`config.mk`:
```
export PLATFORM = ihp-sg13g2
export DESIGN_NAME = exec_alu_unit
export DESIGN_NICKNAME = d
export VERILOG_FILES = /design/src/rtl/exec_alu_unit.sv
export SDC_FILE = /design/constraint.sdc
export NUM_CORES = 1
export LEC_CHECK = 0
export BUFFER_PORTS_ARGS = -buffer_cell sg13g2_buf_2
export CORE_ASPECT_RATIO = 1.2
export CORE_UTILIZATION = 45
export CTS_BUF_LIST = sg13g2_buf_4 sg13g2_buf_8
export CTS_CLUSTER_DIAMETER = 80
export DETAILED_ROUTE_END_ITERATION = 8
export HOLD_SLACK_MARGIN = 0.15
export PLACE_DENSITY = 0.67
export SYNTH_ARGS = -nofsm -noshare
export SYNTH_HDL_FRONTEND = slang
export SYNTH_SLANG_ARGS = --single-unit
```
`constraint.sdc`:
```
create_clock -name clk -period 2.5 [get_ports clk]
set_input_delay 0.375 -clock clk [delete_from_list [all_inputs] [get_ports clk]]
set_output_delay 0.375 -clock clk [all_outputs]
set_load 0.03 [all_outputs]
```
`src/rtl/exec_alu_unit.sv`:
```
// ---------------------------------------------------------------------------
// exec_alu_unit
//
// Registered execute stage for the single-cycle MIPS-style datapath.
// It decodes the 3-bit ALU control code from the main-control ALUop bits and
// the function field, runs the ALU with zero/carry/negative flags, and forms
// the sequential PC and the branch target. Every result is captured in a
// single output register stage.
//
// Ports:
//   clk        : clock, all state updates on the rising edge
//   rst_n      : asynchronous active-low reset, clears every output
//   in_valid   : operands presented this cycle are valid
//   aluop      : {aluop1, aluop0} from main control
//   funct      : instruction bits [3:0]
//   op_a       : register-file read port A
//   op_b       : second ALU operand (register or immediate)
//   pc         : current program counter
//   imm16      : branch offset in words (instruction bits [15:0])
//   out_valid  : registered in_valid
//   result     : registered ALU result
//   zero       : registered "result is zero" flag
//   carry      : registered carry out of add/subtract
//   neg        : registered result MSB
//   gctl       : registered decoded ALU control code
//   pc_plus4   : registered pc + 4
//   br_target  : registered pc + 4 + (sext(imm16) << 2)
// ---------------------------------------------------------------------------
module exec_alu_unit #(
  parameter int WIDTH = 32
) (
  input  logic             clk,
  input  logic             rst_n,
  input  logic             in_valid,
  input  logic [1:0]       aluop,
  input  logic [3:0]       funct,
  input  logic [WIDTH-1:0] op_a,
  input  logic [WIDTH-1:0] op_b,
  input  logic [WIDTH-1:0] pc,
  input  logic [15:0]      imm16,
  output logic             out_valid,
  output logic [WIDTH-1:0] result,
  output logic             zero,
  output logic             carry,
  output logic             neg,
  output logic [2:0]       gctl,
  output logic [WIDTH-1:0] pc_plus4,
  output logic [WIDTH-1:0] br_target
);

  localparam logic [2:0] CodeAnd = 3'b000;
  localparam logic [2:0] CodeOr  = 3'b001;
  localparam logic [2:0] CodeAdd = 3'b010;
  localparam logic [2:0] CodeSub = 3'b110;
  localparam logic [2:0] CodeSlt = 3'b111;

  logic [2:0]       w_gctl;
  logic [WIDTH:0]   w_sum;
  logic [WIDTH:0]   w_diff;
  logic             w_slt;
  logic [WIDTH-1:0] w_result;
  logic             w_carry;
  logic [WIDTH-1:0] w_pc_plus4;
  logic [WIDTH-1:0] w_br_target;

  logic             r_out_valid;
  logic [WIDTH-1:0] r_result;
  logic             r_zero;
  logic             r_carry;
  logic             r_neg;
  logic [2:0]       r_gctl;
  logic [WIDTH-1:0] r_pc_plus4;
  logic [WIDTH-1:0] r_br_target;

  // ALU control decode. The assignments are ordered so that a later matching
  // rule overrides an earlier one. Starting from add covers both aluop == 00
  // and an R-type funct that matches no line.
  always_comb begin
    w_gctl = CodeAdd;
    if (aluop[0]) w_gctl = CodeSub;
    if (aluop[1]) begin
      if (funct == 4'b0000)        w_gctl = CodeAdd;
      if (funct[3] && funct[1])    w_gctl = CodeSlt;
      if (!funct[3] && funct[1])   w_gctl = CodeSub;
      if (funct[2] && funct[0])    w_gctl = CodeOr;
      if (funct[2] && !funct[0])   w_gctl = CodeAnd;
    end
  end

  // Shared adders. Subtraction is a + ~b + 1, so its carry out is 1 when no
  // borrow occurs; set-less-than reuses that carry.
  assign w_sum  = {1'b0, op_a} + {1'b0, op_b};
  assign w_diff = {1'b0, op_a} + {1'b0, ~op_b} + (WIDTH+1)'(1);
  assign w_slt  = $signed(op_a) < $signed(op_b);

  // Result and carry selection by control code; unused codes produce zero.
  always_comb begin
    w_result = '0;
    w_carry  = 1'b0;
    case (w_gctl)
      CodeAnd: w_result = op_a & op_b;
      CodeOr:  w_result = op_a | op_b;
      CodeAdd: begin
        w_result = w_sum[WIDTH-1:0];
        w_carry  = w_sum[WIDTH];
      end
      CodeSub: begin
        w_result = w_diff[WIDTH-1:0];
        w_carry  = w_diff[WIDTH];
      end
      CodeSlt: begin
        w_result = {{(WIDTH-1){1'b0}}, w_slt};
        w_carry  = w_diff[WIDTH];
      end
      default: begin
        w_result = '0;
        w_carry  = 1'b0;
      end
    endcase
  end

  // Address adders: the branch offset is in words, so it is sign-extended
  // and shifted left by two before being added to the sequential PC.
  assign w_pc_plus4  = pc + WIDTH'(4);
  assign w_br_target = w_pc_plus4 + {{(WIDTH-18){imm16[15]}}, imm16, 2'b00};

  // Output stage: loads on every edge regardless of in_valid; out_valid
  // tells downstream which cycles carry meaningful data.
  always_ff @(posedge clk or negedge rst_n) begin
    if (!rst_n) begin
      r_out_valid <= 1'b0;
      r_result    <= '0;
      r_zero      <= 1'b0;
      r_carry     <= 1'b0;
      r_neg       <= 1'b0;
      r_gctl      <= 3'b000;
      r_pc_plus4  <= '0;
      r_br_target <= '0;
    end else begin
      r_out_valid <= in_valid;
      r_result    <= w_result;
      r_zero      <= ~|w_result;
      r_carry     <= w_carry;
      r_neg       <= w_result[WIDTH-1];
      r_gctl      <= w_gctl;
      r_pc_plus4  <= w_pc_plus4;
      r_br_target <= w_br_target;
    end
  end

  assign out_valid = r_out_valid;
  assign result    = r_result;
  assign zero      = r_zero;
  assign carry     = r_carry;
  assign neg       = r_neg;
  assign gctl      = r_gctl;
  assign pc_plus4  = r_pc_plus4;
  assign br_target = r_br_target;

endmodule

```
==> key figures, run 1 <==
Setup path
  • CP max stage cell: or4_1
  • Worst Setup End Kind: flop
  • Critical Path Start Type: input port
  • Worst Path Arrival: 2560 ps
  • CP Data Required Time: 2590 ps
  • Cell mode on critical path: a221oi_1
  • Critical-path cell list: buf_2, inv_1, a221oi_1, a221oi_1, or3_1, and3_2, nor3_2, a221oi_1, buf_1, o21ai_1, nand4_1, or4_1, nor4_2, nand4_1, nor4_2
  • Crit Path Class: in2reg
  • Critical Path Fanout Max: 4
  • Largest stage delay on the critical path: 250 ps

Flow run
  • # Max-Cap Violations: 0

Global routing
  • Global routing usage on Metal2: 0.2850
  • Global-route wire length before repair: 73450 um
  • Vias in the first global route: 11335
  • Global route hottest layer: Metal2
  • GRT Metal4 Usage: 0.008184
  • Global Route Usage Sum: 0.1113
  • GRT overflow: 0
  • Metal3 usage: 0.1655
  • Initial antenna violation count: 0
  • Largest net degree at the start of global routing: 17

Cells and area
  • Fraction of layout cells with a size suffix above 1: 0.1775
  • Commonest non-fill, non-tap cell in the layout: buf_1
  • # diodes: 0
  • Synth-to-layout area growth: 27.07%
  • Leading cell types in the layout, fill and taps excluded: buf_1, buf_2, nand2_1, o21ai_1, nor2_1
  • Multi-input gate area: 0.01174 mm^2
  • Final Cell Area: 0.02311 mm^2
  • FF+latch area: 0.004899 mm^2
  • Final Net Count: 2133
  • Util after Layout: 0.5866
  • Filler cells: 2312

Synth
  • Number of distinct library cells after synthesis: 37
  • Synth warn: 1
  • Post-synth top flop: dfrbpq_1
  • Net Count, Synth: 1596
  • Mean Syn Cell Area: 12.33 um^2
  • Yosys reg bits: 100
  • Seq/Total Area, Yosys: 0.2693
  • Synthesized area: 0.01819 mm^2
  • Syn Inst Count: 1475

CTS
  • Root Driver: buf_8
  • CTS clk-pin slew, worst paths: 40 ps
  • TritonCTS clock tree: done
  • Clock tree sinks: 100
  • CTS buffer count: 17
  • CTS H-Tree Depth: 4
  • Max clock buf depth: 2

Hold path
  • Hold depth: 1
  • Hold_sp: pc[1]
  • Hold worst-path end: br_target[1]$_DFF_PN0_
  • HP Class: in2reg

Status
  • Status: finished, violations left
  • Failing checks: fanout limit

Place
  • Detail Placement HPWL: 40490 um
  • Placement Cell Area: 0.02199 mm^2
  • Port-buffer cells: 223
  • GP Congestion: 0.5169

Routing
  • Remaining DRCs: 0
  • WL per Instance: 24.10 um
  • Via density: 5.984
  • Final WL: 48730 um
  • Initial DRC count: 885
  • 1st-pass router iterations: 5
  • Post-route ant nets: 0
  • Vias: 12100

Timing
  • Setup_tns: 0 ps
  • Max-fanout violation count: 1
  • Endpoints failing hold: 0
  • Pins Over Slew Limit: 0
  • Fin crit share: 0.9878
  • Fmax: 0.4050 GHz
  • Min cycle time layout: 2469 ps
  • Final setup violation count: 0
  • Hold slack: 223.6 ps
  • RSZ-0062 raised after global routing: yes
  • Max-slew headroom: 0.8926
  • Worst slew pin tran: 269.4 ps

Die
  • Die area: 0.05578 mm^2
  • Std cell rows: 57
  • Die X: 218.5 um
  • # IOs: 224
  • Core box area: 0.03940 mm^2
  • Taps Inserted: 0
  • Initial Utilization: 0.4616
  • Vert. Die Dim: 255.2 um

Power and ir drop
  • P per Cell Area: 219.2 mW/mm^2
  • Leakage: 1123 nW
  • Max rail drop VDD: 7359 uV
==> worst max-delay path, delay by kind of cell <==
family          cells  cell delay [ps]
buf+inv             3              190
compound gates      4              560
simple gates        8             1440
==> sequential cells by signal, indices dropped and copies added (netlist names) <==
signal and cells:
br_target 32, gctl 3, zero 1, neg 1
pc_plus4 30, out_valid 1, carry 1, result 31
==> cell usage after synthesis (all sizes together), types with 46 or more instances <==
library cell | count | share of area
nor2 | 123 | 0.049
buf | 148 | 0.076
nand2b | 46 | 0.023
xnor2 | 79 | 0.063
inv | 82 | 0.025
nand2 | 150 | 0.060
nand3 | 63 | 0.031
o21ai | 125 | 0.062
dfrbpq | 100 | 0.27
nor3 | 54 | 0.027
a21oi | 115 | 0.057
==> timing repair <==
action | 4_1_cts | 5_1_grt
setup buffers | 0 | 38
pin swaps | 0 | 54
resized for setup | 2 | 57
hold buffers | 0 | 0
endpoints found under the setup margin | 1 | 8
==> report_power, final <==
group	switching, mW	total [mW]	internal (mW)
clock	0.451	0.963	0.511
combinational	1.00	1.70	0.696
sequential	0.0347	2.40	2.37
total	1.49	5.07	3.58
==> per-layer routing <==
metal	vias to the layer above	routed length, um	part of all wire
Metal1	6212	-	-
Metal2	5410	24820	0.51
Metal3	472	20330	0.42
Metal4	6	3523	0.072
Metal5	-	51	0.0010
==> how the worst max path moves through the flow <==
| stage | start | slack (ps) | to | cells after the start |
|---|---|---|---|---|
| floorplan | pc[6] | -60 | br_target[31]$_DFF_PN0_ | 18 |
| detailed placement | op_a[0] | -330 | zero$_DFF_PN0_ | 15 |
| finish | op_a[3] | 30 | zero$_DFF_PN0_ | 15 |
| global route | op_b[0] | -60 | zero$_DFF_PN0_ | 15 |
| CTS | op_b[1] | 30 | zero$_DFF_PN0_ | 15 |
| global placement | op_a[0] | -180 | zero$_DFF_PN0_ | 15 |
==> stage by stage <==
stage | total power, mW | worst slack [ps] | std cells
3_3_place_gp | 4.027 | -180.6 | 1957
4_1_cts | 5.031 | 27.90 | 1986
5_1_grt | 5.325 | -63.66 | 2022
3_5_place_dp | 4.048 | -333.9 | 1957
2_1_floorplan | 3.408 | -57.00 | 1475
6_report | 5.067 | 30.59 | 2022
==> kinds of logic (layout without fill, tap and decap cells) <==
group                  Yosys count  after routing  synth area share
flip-flops                     100            100            0.2693
XOR/XNOR                       117            117           0.09337
AO/OA/AOI/OAI                  355            355            0.2012
multiplexers                     9              9          0.008978
buffers and inverters          230            777            0.1004
AND/OR/NAND/NOR                664            664            0.3267
==> cell type report <==
type,count,share of cell area
multi-input cells,1145,0.5077
repair buffers,666,0.2405
flip-flops and latches,100,0.2119
inverters,82,0.01962
clock buffers,17,0.01735
clock inverters,12,0.002826
Power figures use the tool's default switching activity.
==> run 2: changes to the inputs <==
Settings changed: PLACE_DENSITY 0.67 to unset, PLACE_DENSITY_LB_ADDON set to 0.15.
==> key figures, run 2 (synthesis results as in run 1) <==
Die
  • Initial Utilization: 0.4616 (unchanged)
  • Core box area: 0.03940 mm^2 (unchanged)
  • Vert. Die Dim: 255.2 um (unchanged)
  • # IOs: 224 (unchanged)
  • Die area: 0.05578 mm^2 (unchanged)
  • Taps Inserted: 0 (unchanged)
  • Std cell rows: 57 (unchanged)
  • Die X: 218.5 um (unchanged)

Setup path
  • Worst Path Arrival: 2560 ps (about the same)
  • Crit Path Class: in2reg
  • Critical Path Start Type: input port
  • CP Data Required Time: 2610 ps (+20 ps)
  • Critical Path Fanout Max: 5 (+1)
  • Worst Setup End Kind: flop

Cells and area
  • Util after Layout: 0.5847 (-0.001888)
  • Non-Filler Instances: 2032 (+0.49%)
  • Fraction of layout cells with a size suffix above 1: 0.1629 (-0.01465)
  • Leading cell types in the layout, fill and taps excluded: buf_1, buf_2, nand2_1, o21ai_1, nor2_1
  • Commonest non-fill, non-tap cell in the layout: buf_1
  • Synth-to-layout area growth: 26.66%
  • # diodes: 0 (unchanged)
  • Largest register FFs: 32 (unchanged)
  • Final Net Count: 2143 (+0.47%)

Global routing
  • Global Route Usage Sum: 0.1118 (+0.0005886)
  • Global-route wire length before repair: 73980 um (+0.73%)
  • Largest net degree at the start of global routing: 17 (unchanged)
  • Initial antenna violation count: 0 (unchanged)
  • Vias in the first global route: 11435 (+0.88%)
  • GRT overflow: 0 (unchanged)

CTS
  • Clock tree sinks: 100 (unchanged)
  • CTS clk-pin slew, worst paths: 40 ps (about the same)
  • Post-cts hold buffer count: 0 (unchanged)
  • Root Driver: buf_8
  • CTS H-Tree Depth: 4 (unchanged)
  • TritonCTS clock tree: done
  • CTS buffer count: 17 (unchanged)
  • Max clock buf depth: 2 (unchanged)

Place
  • GP Congestion: 0.5186 (+0.33%)
  • Placed insts: 1983 (+1.3%)
  • Detail Placement HPWL: 40790 um (+0.75%)
  • Port-buffer cells: 223 (unchanged)

Timing
  • Max-fanout violation count: 1 (unchanged)
  • RSZ-0062 raised after global routing: yes
  • Hold slack: 224.8 ps (+1.244 ps)
  • Fin crit share: 0.9790 (-0.008774)
  • Endpoints failing hold: 0 (unchanged)
  • Worst slew pin tran: 286.0 ps (+16.58 ps)
  • Max-slew headroom: 0.8859 (-0.006611)
  • Fmax: 0.4086 GHz (+0.90%)
  • Setup_tns: 0 ps (unchanged)
  • Min cycle time layout: 2447 ps (-21.94 ps)
  • Final setup violation count: 0 (unchanged)
  • Pins Over Slew Limit: 0 (unchanged)

Routing
  • Initial DRC count: 744 (-16%)
  • Remaining DRCs: 0 (unchanged)
  • Metal3 WL post-DR: 20700 um (+1.8%)
  • Vias: 11973 (-1.0%)
  • Post-route ant nets: 0 (unchanged)
  • WL per Instance: 23.84 um (-1.1%)
  • WL Metal2: 24980 um (+0.64%)
  • Final WL: 48450 um (-0.58%)
  • 1st-pass router iterations: 7 (+2)
  • Via density: 5.892 (-1.5%)
  • Metal4 wire len: 2748 um (-22%)

Flow run
  • # Max-Cap Violations: 0 (unchanged)

Power and ir drop
  • Max rail drop VDD: 3916 uV (-47%)
  • Leakage: 1110 nW (-1.2%)
  • P per Cell Area: 218.7 mW/mm^2 (-0.26%)

Hold path
  • HP Class: in2reg

Status
  • Status: finished, violations left
  • Failing checks: fanout limit
run 2: layout make-up:
cell class                      instances  area (um^2)
Fill cell                            2402        16360
Multi-Input combinational cell       1145        11680
Timing Repair Buffer                  676         5543
Sequential cell                       100         4899
Inverter                               82        451.8
Clock buffer                           17        401.0
Clock inverter                         12        65.32
run 2: per-stage QoR:
stage | power [mW] | setup slack, ps | area [um^2]
after floorplan | 3.408 | -57.00 | 18260
after global placement | 4.036 | -296.6 | 22180
after detailed placement | 4.054 | -297.1 | 22180
after CTS | 5.034 | 36.86 | 22670
after global routing | 5.293 | -54.57 | 23040
final | 5.038 | 52.53 | 23040
run 2: timing repair:
action	in CTS	in global routing
setup endpoints to repair	1	17
pin swaps	2	35
setup buffers	1	21
resized for setup	1	29
run 2: report_power, final:
group,total (mW),switching (mW),internal (mW)
sequential,2.41,0.0381,2.37
clock,0.956,0.444,0.511
combinational,1.67,0.993,0.682
total,5.04,1.47,3.56
run 2: path summary, 6_finish.rpt:
path | startpoint | end | cells past startpoint
max in group asynchronous | rst_n | result[23]$_DFF_PN0_ | 4
worst min-delay path | pc[0] | br_target[0]$_DFF_PN0_ | 1
worst max-delay path | op_a[2] | zero$_DFF_PN0_ | 19
min in group asynchronous | rst_n | pc_plus4[15]$_DFF_PN0_ | 2
run 2: worst max-delay path, cell delays in order:
cell and delay (ps):
buf_2 60, buf_2 100, nand2b_1 80, a21oi_1 90
a221oi_1 50, buf_2 110, buf_1 70, buf_1 60
o21ai_1 120, buf_1 130, a21oi_1 80, a22oi_1 100
mux2_1 180, a21oi_1 200, nand4_1 160, or4_1 190
nor4_2 130, nand4_1 150, nor4_2 130
run 2: routing by layer:
metal	share of wire	vias up	global-route usage
Metal2	0.52	5337	0.2873
Metal3	0.43	391	0.1704
Metal4	0.057	2	0.002282
Metal1	-	6243	-
Metal5	0.00027	-	0
==> run 3: changes to the inputs <==
Settings changed: CAP_MARGIN set to 5, CORE_UTILIZATION 45 to 53.
Clock period 2.5 ns to 2.2 ns, I/O delays scaled along.
==> key figures, run 3 (synthesis results as in run 1) <==
Status
  • Status: finished, violations left
  • Failing checks: fanout limit, setup timing

Routing
  • 1st-pass router iterations: 5 (-2)
  • Initial DRC count: 1327 (+78%)
  • Vias: 12945 (+8.1%)
  • Remaining DRCs: 0 (unchanged)
  • Via density: 6.083 (+3.2%)
  • WL per Instance: 24.24 um (+1.7%)
  • Final WL: 51580 um (+6.5%)
  • Post-route ant nets: 0 (unchanged)

Cells and area
  • Util after Layout: 0.7262 (+0.1415)
  • Final Net Count: 2239 (+4.5%)
  • Leading cell types in the layout, fill and taps excluded: buf_1, buf_2, nand2_1, o21ai_1, nor2_1
  • # diodes: 0 (unchanged)
  • Largest register FFs: 32 (unchanged)
  • Non-Filler Instances: 2128 (+4.7%)
  • Fraction of layout cells with a size suffix above 1: 0.1889 (+0.02602)
  • FF+latch area: 0.004899 mm^2 (unchanged)
  • Synth-to-layout area growth: 34.75%
  • Multi-input gate area: 0.01190 mm^2 (+1.8%)
  • Commonest non-fill, non-tap cell in the layout: buf_1
  • Filler cells: 1740 (-28%)

Setup path
  • Critical Path Fanout Max: 5 (unchanged)
  • Worst Path Arrival: 2520 ps (-40 ps)
  • Critical Path Start Type: input port
  • Critical Path Start: op_b[1]
  • Worst Setup End Kind: flop
  • Crit Path Class: in2reg
  • CP Data Required Time: 2290 ps (-320 ps)

Die
  • Initial Utilization: 0.5389 (+0.07727)
  • Die area: 0.04857 mm^2 (-13%)
  • Die X: 204.1 um (-6.6%)
  • Std cell rows: 53 (-7.0%)
  • Taps Inserted: 0 (unchanged)
  • Core box area: 0.03375 mm^2 (-14%)
  • Vert. Die Dim: 237.9 um (-6.8%)
  • # IOs: 224 (unchanged)

CTS
  • Clock tree sinks: 100 (unchanged)
  • TritonCTS clock tree: done
  • CTS clk-pin slew, worst paths: 40 ps (about the same)
  • CTS H-Tree Depth: 4 (unchanged)
  • Max clock buf depth: 2 (unchanged)
  • CTS buffer count: 17 (unchanged)
  • Root Driver: buf_8

Timing
  • Fmax: 0.4110 GHz
  • Pins Over Slew Limit: 0 (unchanged)
  • Worst slew pin tran: 313.6 ps (+27.59 ps)
  • Final worst slack: -232.9 ps (-285.4 ps)
  • Fin crit share: 1.106
  • RSZ-0062 raised after global routing: yes
  • Endpoints failing hold: 0 (unchanged)
  • Max-fanout violation count: 1 (unchanged)
  • Max-slew headroom: 0.8749 (-0.01100)
  • Min cycle time layout: 2433 ps
  • Final setup violation count: 7 (+7)

Place
  • GP Congestion: 0.5500 (+6.1%)
  • Pre-CTS setup slack: -442.3 ps (-145.2 ps)
  • Detail Placement HPWL: 41670 um (+2.2%)
  • Placed insts: 2053 (+3.5%)
  • Port-buffer cells: 223 (unchanged)

Hold path
  • HP Class: in2reg
  • Hold worst-path end: gctl[2]$_DFF_PN0_
  • Hold_sp: funct[2]
  • Hold depth: 2 (+1)

Flow run
  • # Max-Cap Violations: 0 (unchanged)

Global routing
  • Global Route Usage Sum: 0.1337 (+0.02188)
  • Largest net degree at the start of global routing: 17 (unchanged)
  • Vias in the first global route: 11812 (+3.3%)
  • Global-route wire length before repair: 76910 um (+4.0%)
  • Initial antenna violation count: 0 (unchanged)
  • GRT overflow: 0 (unchanged)

Power and ir drop
  • Max rail drop VDD: 18090 uV (+360%)
  • Leakage: 722.2 nW (-35%)
  • P per Cell Area: 239.6 mW/mm^2 (+9.6%)
[run 3: how the worst max path moves through the flow]
| stage | endpoint | slack (ps) | cells after the start |
|---|---|---|---|
| final | zero$_DFF_PN0_ | -230 | 19 |
| after global routing | zero$_DFF_PN0_ | -400 | 19 |
| after CTS | zero$_DFF_PN0_ | -140 | 16 |
| after detailed placement | zero$_DFF_PN0_ | -440 | 15 |
| after global placement | zero$_DFF_PN0_ | -460 | 17 |
| after floorplan | br_target[31]$_DFF_PN0_ | -310 | 17 |
[run 3: per-stage QoR]
stage	cell area, um^2	hold WS (ps)	power [mW]	TNS, ps
2_1_floorplan	18710	362.2	3.913	-1430
3_3_place_gp	22930	421.0	4.632	-5674
3_5_place_dp	22930	420.9	4.672	-6683
4_1_cts	23900	157.1	5.805	-201.4
5_1_grt	24510	276.8	6.131	-2393
6_report	24510	309.2	5.872	-636.7
[run 3: layer usage]
layer / GRT usage / routed length, um / up-vias
Metal1: - / - / 6438
Metal2: 0.3587 / 26630 / 5811
Metal3: 0.1858 / 20160 / 683
Metal4: 0.009927 / 4714 / 13
Metal5: 0 / 73 / -
[run 3: repair_timing]
item                                    in CTS  in global routing
hold endpoints to repair                     0                  3
hold buffers                                 0                  3
endpoints found under the setup margin      17                 25
gates resized for setup                     40                 55
pin swaps                                   40                 55
setup buffers                               25                 20
[run 3: critical path, cell delays in order]
cell	delay, ps
buf_16	60
nor2b_2	80
a221oi_1	110
a221oi_1	110
buf_2	110
buf_2	80
o21ai_1	150
buf_2	150
nand2_2	60
buf_1	90
nand3_1	50
o21ai_1	70
nor4_2	140
buf_2	140
nand4_1	110
or4_1	240
nor4_2	180
nand4_1	150
nor4_1	120
[run 3: layout make-up]
cell class	count	share of cell area
Clock inverter	12	0.002665
Timing Repair Buffer	772	0.2766
Clock buffer	17	0.01636
Inverter	82	0.01925
Sequential cell	100	0.1999
Multi-Input combinational cell	1145	0.4853
[run 3: power breakdown]
group,switching (mW),internal (mW)
registers,0.0437,2.69
clock network,0.504,0.581
logic,1.18,0.867
